[src/rtl/fsm_parity_framer.sv]
// -----------------------------------------------------------------------------
// fsm_parity_framer
//
// Serial parity generator. Accepts one data bit per qualified clock, groups the
// bits into frames of FRAME_LEN and emits one even/odd parity bit per completed
// frame together with a one-cycle valid strobe. Frames can run back to back at
// one bit per cycle with no bubble.
//
// Optional feature (compile-time macro PARITY_CHECK_EN):
//   Each frame is followed by one received parity bit, taken in the CHECK
//   state. out_parity still carries the computed parity; chk_err pulses with
//   out_valid when the received bit disagrees. Without the macro there is no
//   CHECK state and chk_err is tied low.
//
// Parameters:
//   FRAME_LEN   data bits per frame (1..255)
//   CNT_W       width of bit_count, derived from FRAME_LEN
//
// Ports:
//   clk         rising-edge clock
//   reset       asynchronous active-high reset
//   in_valid    qualifies in_bit this cycle
//   in_bit      serial data bit
//   odd_mode    0 = even, 1 = odd parity; latched on first bit of a frame
//   clear       synchronous frame abort, wins over in_valid
//   out_valid   one-cycle strobe, frame complete
//   out_parity  parity of last completed frame, held until next strobe
//   bit_count   bits accepted in the current frame
//   busy        high while a frame is partially received
//   chk_err     received parity mismatch strobe (macro build only)
// -----------------------------------------------------------------------------
module fsm_parity_framer #(
  parameter int unsigned FRAME_LEN = 3,
  localparam int unsigned CNT_W = $clog2(FRAME_LEN + 2)
) (
  input  logic             clk,
  input  logic             reset,
  input  logic             in_valid,
  input  logic             in_bit,
  input  logic             odd_mode,
  input  logic             clear,
  output logic             out_valid,
  output logic             out_parity,
  output logic [CNT_W-1:0] bit_count,
  output logic             busy,
  output logic             chk_err
);

  localparam logic [1:0] ST_IDLE  = 2'd0;
  localparam logic [1:0] ST_ACCUM = 2'd1;
`ifdef PARITY_CHECK_EN
  localparam logic [1:0] ST_CHECK = 2'd2;
`endif

  localparam logic [CNT_W-1:0] LAST_CNT = CNT_W'(FRAME_LEN);

  // State registers
  logic [1:0]       r_state;
  logic [CNT_W-1:0] r_cnt;
  logic             r_acc;   // running XOR of accepted data bits
  logic             r_mode;  // parity mode latched at frame start
  logic             r_out_valid;
  logic             r_out_parity;

  // Next-state values
  logic [1:0]       w_state_nxt;
  logic [CNT_W-1:0] w_cnt_nxt;
  logic             w_acc_nxt;
  logic             w_mode_nxt;
  logic             w_out_valid_nxt;
  logic             w_out_parity_nxt;
  logic [CNT_W-1:0] w_cnt_inc;
  logic             w_frame_done;

`ifdef PARITY_CHECK_EN
  logic r_chk_err;
  logic w_chk_err_nxt;
`endif

  assign w_cnt_inc = r_cnt + CNT_W'(1);

  always_comb begin
    w_state_nxt      = r_state;
    w_cnt_nxt        = r_cnt;
    w_acc_nxt        = r_acc;
    w_mode_nxt       = r_mode;
    w_out_valid_nxt  = 1'b0;
    w_out_parity_nxt = r_out_parity;
    w_frame_done     = 1'b0;
`ifdef PARITY_CHECK_EN
    w_chk_err_nxt    = 1'b0;
`endif

    if (clear) begin
      // Abort discards the partial frame silently.
      w_state_nxt = ST_IDLE;
      w_cnt_nxt   = '0;
      w_acc_nxt   = 1'b0;
    end else if (in_valid) begin
      case (r_state)
        ST_IDLE: begin
          w_acc_nxt   = in_bit;
          w_mode_nxt  = odd_mode;
          w_cnt_nxt   = CNT_W'(1);
          w_state_nxt = ST_ACCUM;
          if (FRAME_LEN == 1) w_frame_done = 1'b1;
        end
        ST_ACCUM: begin
          w_acc_nxt = r_acc ^ in_bit;
          w_cnt_nxt = w_cnt_inc;
          if (w_cnt_inc == LAST_CNT) w_frame_done = 1'b1;
        end
`ifdef PARITY_CHECK_EN
        ST_CHECK: begin
          // in_bit is the received parity bit for the frame just collected.
          w_out_valid_nxt  = 1'b1;
          w_out_parity_nxt = r_acc ^ r_mode;
          w_chk_err_nxt    = in_bit ^ r_acc ^ r_mode;
          w_state_nxt      = ST_IDLE;
          w_cnt_nxt        = '0;
          w_acc_nxt        = 1'b0;
        end
`endif
        default: begin
          w_state_nxt = ST_IDLE;
          w_cnt_nxt   = '0;
          w_acc_nxt   = 1'b0;
        end
      endcase

      if (w_frame_done) begin
`ifdef PARITY_CHECK_EN
        // Hold all data bits; bit_count stays at FRAME_LEN while waiting.
        w_state_nxt = ST_CHECK;
`else
        w_out_valid_nxt  = 1'b1;
        w_out_parity_nxt = w_acc_nxt ^ w_mode_nxt;
        w_state_nxt      = ST_IDLE;
        w_cnt_nxt        = '0;
        w_acc_nxt        = 1'b0;
`endif
      end
    end
  end

  always_ff @(posedge clk or posedge reset) begin
    if (reset) begin
      r_state      <= ST_IDLE;
      r_cnt        <= '0;
      r_acc        <= 1'b0;
      r_mode       <= 1'b0;
      r_out_valid  <= 1'b0;
      r_out_parity <= 1'b0;
    end else begin
      r_state      <= w_state_nxt;
      r_cnt        <= w_cnt_nxt;
      r_acc        <= w_acc_nxt;
      r_mode       <= w_mode_nxt;
      r_out_valid  <= w_out_valid_nxt;
      r_out_parity <= w_out_parity_nxt;
    end
  end

`ifdef PARITY_CHECK_EN
  always_ff @(posedge clk or posedge reset) begin
    if (reset) begin
      r_chk_err <= 1'b0;
    end else begin
      r_chk_err <= w_chk_err_nxt;
    end
  end

  assign chk_err = r_chk_err;
`else
  assign chk_err = 1'b0;
`endif

  assign out_valid  = r_out_valid;
  assign out_parity = r_out_parity;
  assign bit_count  = r_cnt;
  assign busy       = (r_state != ST_IDLE);

endmodule

[config.mk]
export PLATFORM = ihp-sg13g2
export DESIGN_NAME = fsm_parity_framer
export DESIGN_NICKNAME = d
export VERILOG_FILES = /design/src/rtl/fsm_parity_framer.sv
export SDC_FILE = /design/constraint.sdc
export NUM_CORES = 1
export LEC_CHECK = 0
export BUFFER_PORTS_ARGS = -buffer_cell sg13g2_buf_2
export CAP_MARGIN = 5
export CELL_PAD_IN_SITES_DETAIL_PLACEMENT = 1
export CELL_PAD_IN_SITES_GLOBAL_PLACEMENT = 1
export CORE_AREA = 18 18 81 84
export CTS_BUF_LIST = sg13g2_buf_16
export DETAILED_ROUTE_END_ITERATION = 16
export DIE_AREA = 0 0 99 102
export GPL_ROUTABILITY_DRIVEN = 0
export PLACE_DENSITY = 0.44
export SYNTH_ARGS = -nofsm -noshare
export SYNTH_HDL_FRONTEND = slang
export SYNTH_SLANG_ARGS = --single-unit
export TNS_END_PERCENT = 1
[constraint.sdc]
create_clock -name clk -period 1.1 [get_ports clk]
set_input_delay 0.055 -clock clk [delete_from_list [all_inputs] [get_ports clk]]
set_output_delay 0.055 -clock clk [all_outputs]
set_load 0.005 [all_outputs]
* Yosys cells after proc, flatten, opt, wreduce, memory -nomap -nowiden *
Cells that the tools add are included.

word-level totals
  register bits after elaboration = 9
  word-level logic and storage cells = 43
  input bits = 6
  output and inout port bits = 7

operators by class
  muxes and demuxes = 24
  reduce and logical (&&, ||, !) cells = 6
  equal/unequal tests = 3
  add/sub/neg operators = 1
  bitwise gates (word level) = 3

operator list
  kind                                                 count
  two-way mux 1 bit                                    15
  two-way mux 3 bit                                    3
  two-way mux 2 bit                                    3
  case mux 3 bit (2 select lines)                      1
  case mux 2 bit (2 select lines)                      1
  AND reduction 2 bit                                  2
  nonzero test 2 bit                                   2
  adder 3 x 1 -> 3 bit, second input constant          1
  equality test 3 x 2 -> 1 bit, second input constant  1
  != test 3 bit, second input constant                 1
  AND reduction 3 bit                                  1
  equality test 2 x 1 -> 1 bit, second input constant  1
  zero test 2 bit                                      1
  case mux 1 bit (2 select lines)                      1
  bitwise XOR 1 bit                                    2
  inverter 1 bit                                       1

* Depth between registers and ports, before layout *
Gate-level depths: netlist of run 1.

  depth after elaboration = 9
  mapped depth = 5

* Least setup slack after synthesis of run 1 *
Ideal clock, no wire load.

  path kind = reg-to-reg
  from = register r_state[0]
  to = register r_out_parity, in the netlist out_parity
  path buffers = 1
  path slack = 0.211 ns
  cell stages (with the launch flop) = 6
  data arrival time = 0.767 ns
  setup time = 0.122 ns
  data required time = 0.978 ns
  cell sequence = dfrbpq_1 -> buf_8 -> nor2b_2 -> nand3b_1 -> nor2_2 -> mux2_1

on the way
  longest elaborated chain between the ends = 5
  elaborated cells on any way between the ends = 13
  classes of those cells = eq/ne: 1; mux: 9; bitwise: 1; reduce/logical: 2

ends and longest elaborated chain
  element                                                                      line  text
  start: declaration                                                           58    logic [1:0] r_state;
  start signal: assignment                                                     155   r_state <= w_state_nxt;
  equality test 2 x 1 -> 1 bit / zero test 2 bit (equally long branches)       100   case (r_state)
  case mux 1 bit (2 select lines) / two-way mux 1 bit (equally long branches)  100
  two-way mux 1 bit                                                            99    end else if (in_valid) begin
  two-way mux 1 bit                                                            94    if (clear) begin
  bitwise XOR 1 bit / AND reduction 3 bit (equally long branches)              --
  end signal: assignment                                                       160   r_out_parity <= w_out_parity_nxt;
  end: declaration                                                             63    logic r_out_parity;

Parallel ways exist; a longest one is shown, timed or not. The select of a mux whose other input is x is not followed.
A chain may end at the register's enable or synchronous reset.

* Final worst setup path of run 1 *
Ends and elaborated chain as after synthesis.

==> flow_metrics.tcl, run 1 <==
set metrics [dict create \
    r2r_setup_slack_ps 140 \
    row_count 17 \
    coreArea_um2 4010 \
    syn2layout_area_growth_pct 27.8 \
    synth_flop_cell "dfrbpq_1" \
    skew_ps 0.713 \
    cts.sinks 8 \
    tightest_slew_ps 246 \
    hold_violations 0 \
    muxShareOfSynthArea_pct 9.40 \
    grt_overflow 0 \
    cts_made_buffers 3 \
    pin_count 13 \
    n_antenna_cell 0 \
    firstDrtPassIters 2 \
    h-tree-depth 1 \
    p_per_area_nw_per_um2 987 \
    cts_root_buffer "buf_16" \
    setup_viol 0 \
    yosys_warnings 1 \
    path_clk_slew_ps 20 \
    start_kind "register" \
    post_drt_wl_per_cell_um 25.6 \
    grt_max_degree 9 \
    viasPerCell 5.73 \
    synth_comb_area_leader "simple AND/OR/NAND/NOR gates" \
    drv_cap 0 \
    crit_slowest_cell "dfrbpq_1" \
    fmax_mhz 1040 \
    hp-start "clear" \
    ant_nets 0 \
    hpwlAfterDp_mm 1.22 \
    dieHeight_um 102 \
    critPathKind "register to register" \
    clk_latency_ps 120 \
    cts_setup_buffers 0 \
    crit_fanout 7 \
    well_tap_count 0 \
    holdPathEnd "bit_count[0]" \
    r2r-end "out_parity" \
    p_leak_uw 0.188 \
    hold_path.class "input port to register" \
    start_util_pct 19.7 \
    crit_chain "nor2b_2 > nand3b_1 > nor2_2 > mux2_1" \
    first_global_vias 415 \
    netlist_area_um2 791 \
    drv_fanout 0 \
    grt_pass1_wl_mm 2.59 \
    cts_resized 0 \
    synth_cell_type_count 20 \
    grt_setup_unrepaired "no" \
    min_period_ps 958 \
    route.detailed.drc 0 \
    min_path_cells 2 \
    vias 344 \
    fin_crit_sh_pct 87.1 \
    rr_worst_depth 4 \
    cts_tree "done" \
    timing.rr.start "r_state[0]" \
    syn-num-nets 52 \
    status "finished clean" \
    layout.nets 68 \
    synth_compound_area_share_pct 9.62 \
    synth_seq_area_share_pct 49.5 \
    slew_violations 0 \
    hold_buffers 0 \
    total_power_uw 997 \
    dieArea_um2 10100 \
    synth-xor-area-share_pct 5.51 \
    fin_tns_setup_ps 0 \
    fillers 298 \
    max-vdd-ir-drop_v 0.00884 \
    crit_path_end_kind "register" \
    synth_cells 46 \
    drt-initial-drc-count 25 \
    worst_ep_arrival_time_ps 960 \
    wl_mm 1.54 \
    antenna_found_initial 0 \
    syn_avg_cell_area_um2 17.2 \
    drive_gt1_share_pct 28.3 \
    clock_path_buffers 2 \
    grt_usage_pct 2.45 \
    slew_headroom_pct 90.2 \
    dieWidth_um 99 \
    ff_latch_area_um2 392 \
    cp.required_ps 1100 \
    cp_slowest_stage_delay_ps 240 \
    multiInputGateArea_um2 339 \
    portBuffers 11 \
    synth-simple-area-share_pct 18.4 \
    ys_ff_latch 8 \
]
==> cells by family after synthesis <==
group / count (synthesis)
mux: 4
buf+inv: 6
flops: 8
xor+xnor: 3
simple gates: 16
other cells: 1
compound gates: 8
==> where the power goes <==
| part | switching [uW] | internal (uW) |
|---|---|---|
| clock | 103 | 396 |
| combinational | 32.9 | 37.4 |
| sequential | 9.89 | 418 |
| total | 146 | 851 |
==> critical path, delay by kind of cell, from the launching register on <==
| family | cells | cell delay, ps |
|---|---|---|
| multiplexers | 1 | 170 |
| flip-flops | 1 | 240 |
| AND/OR/NAND/NOR | 3 | 430 |
==> flip-flops by register name, indices dropped and copies added (netlist names) <==
name,flops
r_acc,1
r_state,1
r_mode,1
bit_count,3
out_parity,1
out_valid,1
==> Yosys cell counts (all sizes together) (2+ instances only) <==
| library cell | number | share of area [%] |
|---|---|---|
| inv | 4 | 2.8 |
| nand2 | 4 | 3.7 |
| xor2 | 2 | 3.7 |
| buf | 2 | 3.9 |
| nor2 | 5 | 5.0 |
| dfrbpq | 8 | 50 |
| nand3b | 2 | 3.2 |
| o21ai | 2 | 2.3 |
| mux2 | 4 | 9.4 |
| a22oi | 2 | 2.7 |
| and2 | 2 | 2.3 |
| a21oi | 4 | 4.6 |
==> worst max path at each step <==
stage / from / endpoint / slack (ps)
final: r_state[0] / out_parity / 140
after global routing: r_state[0] / out_parity / 30
after CTS: r_state[0] / out_parity / 140
after detailed placement: r_state[0] / out_parity / 150
after global placement: r_state[0] / out_parity / 150
after floorplan: r_state[0] / out_parity / 210
==> stage by stage <==
stage               instances  cell area (um2)  worst slack [ps]  util, %  hold WS, ps
floorplan                  46              791               211        -          108
detailed placement         57              875               149     21.8          220
finish                     60             1010               142     25.2         91.1
global placement           57              875               154     21.8          222
CTS                        60             1010               138     25.2         93.3
global route               60             1010              27.4     25.2          103
==> final cells by class <==
type,instances,area share (%)
clock buffers,3,13.5
inverters,4,2.15
multi-input cells,31,33.6
flip-flops and latches,8,38.8
tie cells,1,0.718
repair buffers,13,11.3
==> layout by cell type, fill, tap and decap left out <==
cell type | Yosys | layout
xor2_1 | 2 | 2
mux2_1 | 3 | 3
nor2b_2 | 1 | 1
nor2_1 | 4 | 4
buf_1 | 1 | 2
tielo | 1 | 1
nor2_2 | 1 | 1
dfrbpq_1 | 8 | 8
nand4_1 | 1 | 1
a21oi_1 | 4 | 4
nand3b_1 | 2 | 2
xnor2_1 | 1 | 1
mux2_2 | 1 | 1
inv_1 | 4 | 4
nand3_1 | 1 | 1
buf_2 | 0 | 11
a22oi_1 | 2 | 2
and2_1 | 2 | 2
buf_16 | 0 | 3
o21ai_1 | 2 | 2
nand2_1 | 4 | 4
==> per-layer routing <==
layer / track usage, % / vias to the layer above / wire [um]
Metal5: 0 / - / 0
Metal4: 0 / 0 / 0
Metal1: - / 189 / -
Metal3: 4.27 / 0 / 725
Metal2: 5.64 / 155 / 813
Power figures use the tool's default switching activity.
==> run 2, diff against run 1 <==
- ABC_CLOCK_PERIOD_IN_PS: unset -> 1100
- RECOVER_POWER: unset -> 100
==> run 2 against run 1 <==
Via count decreased by 0.29%; sequential cell count unchanged; global-route usage unchanged; combinational power decreased by 3%; fmax increased by 0.36%; final area decreased by 1.1%; sequential power about the same; wire length decreased by 0.98%; register-to-register slack about the same; first-iteration DRC count increased by 40%; hold slack improved by 2.7 ps; critical endpoint unchanged; non-clock buffer count unchanged.
==> flow_metrics.tcl, run 2 (same netlist as run 1, synthesis figures left out) <==
set metrics [dict create \
    fin_tns_setup_ps 0 \
    netSwitchingFraction_pct 14.6 \
    grt_setup_unrepaired "no" \
    min_path_cells 2 \
    h-tree-depth 1 \
    hold_violations 0 \
    coreArea_um2 4010 \
    cts_resized 0 \
    p_clk_share_pct 50.2 \
    dieHeight_um 102 \
    cts_tree "done" \
    power_frac_seq_pct 43.0 \
    drv_fanout 0 \
    setup_viol 0 \
    cts_setup_buffers 0 \
    holdPathEnd "bit_count[0]" \
    r2r-end "out_parity" \
    grt_pass1_wl_mm 2.59 \
    fillers 301 \
    grt_overflow 0 \
    r2r_setup_slack_ps 150 \
    min_period_ps 955 \
    well_tap_count 0 \
    critical_path_buf_inv_count 0 \
    hold_buffers 0 \
    crit_fanout 7 \
    p_int_uw 849 \
    firstDrtPassIters 2 \
    dieWidth_um 99 \
    switchingPower_uw 146 \
    critical-path-top-delay-family "simple AND/OR/NAND/NOR gates" \
    drt-metal2-wl_um 807 \
    power_frac_comb_pct 6.9 \
    fin_crit_sh_pct 86.8 \
    crit_chain "nor2b_2 > nand3b_1 > nor2_2 > mux2_1" \
    finalInstanceArea_um2 1000 \
    drt-initial-drc-count 35 \
    row_count 17 \
    hpwlAfterDp_mm 1.22 \
    clock_path_buffers 2 \
    grt_max_degree 9 \
    fmax_mhz 1050 \
    portBuffers 11 \
    drive_gt1_share_pct 18.3 \
    vias 343 \
    layout.nets 68 \
    cts_root_buffer "buf_16" \
    cts_made_buffers 3 \
    slew_headroom_pct 90.2 \
    antenna_found_initial 0 \
    crit_cells 4 \
    max-vdd-ir-drop_v 0.00381 \
    fin_cells 60 \
    fin_hold_ws_ps 93.8 \
    crit_slowest_cell "dfrbpq_1" \
    pin_count 13 \
    wl_mm 1.52 \
    tightest_slew_ps 246 \
    path_clk_slew_ps 20 \
    dp.cells 57 \
    post_drt_wl_per_cell_um 25.4 \
    worst_ep_arrival_time_ps 950 \
    p_per_area_nw_per_um2 995 \
    syn2layout_area_growth_pct 26.4 \
    first_global_vias 415 \
    start_util_pct 19.7 \
    total_power_uw 995 \
    drv_cap 0 \
    hold_path.class "input port to register" \
    critPathKind "register to register" \
    rr_worst_depth 4 \
    clk_latency_ps 120 \
    mostFrequentLayoutCells "dfrbpq_1, buf_1, buf_2" \
    dieArea_um2 10100 \
    cp.required_ps 1100 \
    place_area_um2 875 \
    wl_metal3_um 713 \
    status "finished clean" \
    ant_nets 0 \
    hp-start "clear" \
    p_leak_uw 0.188 \
    slew_violations 0 \
    skew_ps 0.676 \
    grt_usage_pct 2.45 \
    timing.rr.start "r_state[0]" \
    route.detailed.drc 0 \
    metal4_length_um 2 \
    cts.sinks 8 \
    n_antenna_cell 0 \
    cp_slowest_stage_delay_ps 230 \
    viasPerCell 5.72 \
    start_kind "register" \
    crit_path_end_kind "register" \
    largest_reg_flops 3 \
]
==> run 2: cell types whose count changed in the layout (fill, tap and decap cells not counted) <==
cell   before  now
buf_2      11    5
buf_1       2    8
==> run 2: power groups by stage <==
stage	clock (uW)	sequential (uW)	combinational [uW]
2_1_floorplan	0	429	48.2
3_3_place_gp	0	430	71.5
3_5_place_dp	0	430	70.2
4_1_cts	509	428	71.3
5_1_grt	518	429	78.7
6_report	499	427	68.3
==> run 2: how the worst max path moves through the flow <==
stage                     startpoint          to  slack [ps]
after floorplan           r_state[0]  out_parity         210
after global placement    r_state[0]  out_parity         150
after detailed placement  r_state[0]  out_parity         150
after CTS                 r_state[0]  out_parity         140
after global routing      r_state[0]  out_parity          40
final                     r_state[0]  out_parity         150
==> run 2: routing by layer <==
layer / vias to the layer above / GRT usage, % / share of wire (%)
Metal1: 189 / - / -
Metal2: 152 / 5.64 / 53
Metal3: 2 / 4.27 / 47
Metal4: 0 / 0 / 0.13
Metal5: - / 0 / 0
==> run 2: through the flow <==
stage,util [%],worst slack [ps]
detailed placement,21.8,149
global route,24.9,36.7
floorplan,-,211
finish,24.9,145
global placement,21.8,154
CTS,25.2,138
==> run 2: area by class of cell <==
type                       count  area, um2  share of cell area, %
inverter                       4       21.8                   2.18
clock buffer                   3        136                   13.6
timing repair buffer          13        103                   10.3
tie                            1       7.26                  0.726
multi-input combinational     31        339                   33.9
sequential                     8        392                   39.2
==> run 3, diff against run 2 <==
- PLACE_DENSITY: 0.44 -> 0.51
==> run 3 against run 2 <==
Wire length fell by 7.0%; worst setup slack got worse by 16 ps; global-route usage fell by 0.30 points; fmax fell by 1.6%; critical endpoint unchanged; highest routed layer is now Metal3.
==> flow_metrics.tcl, run 3 (same netlist as run 1, synthesis figures left out) <==
set metrics [dict create \
    mostFrequentLayoutCell "dfrbpq_1" \
    route.detailed.drc 0 \
    vias 330 \
    crit_path_end_kind "register" \
    hp-start "clear" \
    cts_tree "done" \
    grt_pass1_wl_mm 2.36 \
    cts_root_buffer "buf_16" \
    cts_setup_buffers 0 \
    dieWidth_um 99 \
    mostFrequentLayoutCells "dfrbpq_1, buf_1, buf_2" \
    setup_viol 0 \
    place_area_um2 867 \
    total_power_uw 988 \
    fmax_mhz 1030 \
    viasPerCell 5.59 \
    rr_worst_depth 4 \
    r2r-end "out_parity" \
    clock_path_buffers 2 \
    hold_buffers 0 \
    p_leak_uw 0.189 \
    syn2layout_area_growth_pct 25.0 \
    hold_violations 0 \
    hpwlAfterDp_mm 1.14 \
    cts_made_buffers 3 \
    drt-initial-drc-count 34 \
    critPathKind "register to register" \
    worst_ep_arrival_time_ps 970 \
    grt_max_degree 9 \
    drv_fanout 0 \
    row_count 17 \
    slew_headroom_pct 90.9 \
    wl_mm 1.42 \
    dieArea_um2 10100 \
    pin_count 13 \
    tightest_slew_ps 229 \
    post_drt_wl_per_cell_um 24.0 \
    p_per_area_nw_per_um2 1000 \
    antenna_found_initial 0 \
    fin_cells 59 \
    coreArea_um2 4010 \
    slew_violations 0 \
    layout.nets 67 \
    grt_overflow 0 \
    n_antenna_cell 0 \
    status "finished clean" \
    fin_crit_sh_pct 88.2 \
    h-tree-depth 1 \
    holdPathEnd "bit_count[2]" \
    start_kind "register" \
    dp.cells 56 \
    hold_path.class "input port to register" \
    timing.rr.start "r_state[0]" \
    max-vdd-ir-drop_v 0.00416 \
    ant_nets 0 \
    cts.sinks 8 \
    path_clk_slew_ps 20 \
    first_global_vias 386 \
    fin_tns_setup_ps 0 \
    portBuffers 11 \
    min_period_ps 970 \
    grt_setup_unrepaired "no" \
    drive_gt1_share_pct 16.9 \
    dieHeight_um 102 \
    skew_ps 0.230 \
    drv_cap 0 \
    largest_reg_flops 3 \
    finalInstanceArea_um2 989 \
    min_path_cells 2 \
    well_tap_count 0 \
    clk_latency_ps 120 \
    r2r_setup_slack_ps 130 \
    firstDrtPassIters 2 \
    grt_usage_pct 2.15 \
    cp.required_ps 1100 \
    crit_fanout 7 \
    start_util_pct 19.7 \
    cts_resized 0 \
]
run 3: changes by cell type in the layout (fill, tap and decap cells not counted):
| cell | change |
|---|---|
| nor2b_2 | -1 |
| nor2b_1 | +1 |
| buf_1 | -1 |
run 3: worst max-delay path: stages, from the launching register on:
cell and delay (ps):
dfrbpq_1 230, nor2b_1 150, nand3b_1 200, nor2_2 100, mux2_1 170
run 3: how the worst max path moves through the flow:
stage / startpoint / end / cells after the start
floorplan: r_state[0] / out_parity / 5
global placement: r_state[0] / r_state[0] / 4
detailed placement: r_state[0] / out_parity / 4
CTS: r_state[0] / out_parity / 4
global route: r_state[0] / out_parity / 4
finish: r_state[0] / out_parity / 4
run 3: stage by stage:
stage	hold WS (ps)	setup WS, ps	utilization, %
detailed placement	216	154	21.6
global route	107	29.8	24.7
CTS	91.0	143	25.0
finish	91.2	130	24.7
global placement	219	193	21.6
floorplan	108	211	-
run 3: layout make-up:
cell class,count,area (um2)
Tie cell,1,7.26
Timing Repair Buffer,12,96.2
Fill cell,303,3020
Sequential cell,8,392
Multi-Input combinational cell,31,336
Inverter,4,21.8
Clock buffer,3,136
run 3: report_power, final:
part           switching (uW)  internal (uW)
Sequential               11.4            418
Combinational            29.2           34.0
Clock                     100            396
run 3: metal layers:
| layer | part of all wire, % | GRT usage (%) | routed length (um) |
|---|---|---|---|
| Metal3 | 48 | 3.46 | 676 |
| Metal4 | 0 | 0 | 0 |
| Metal2 | 52 | 5.31 | 740 |
| Metal5 | 0 | 0 | 0 |
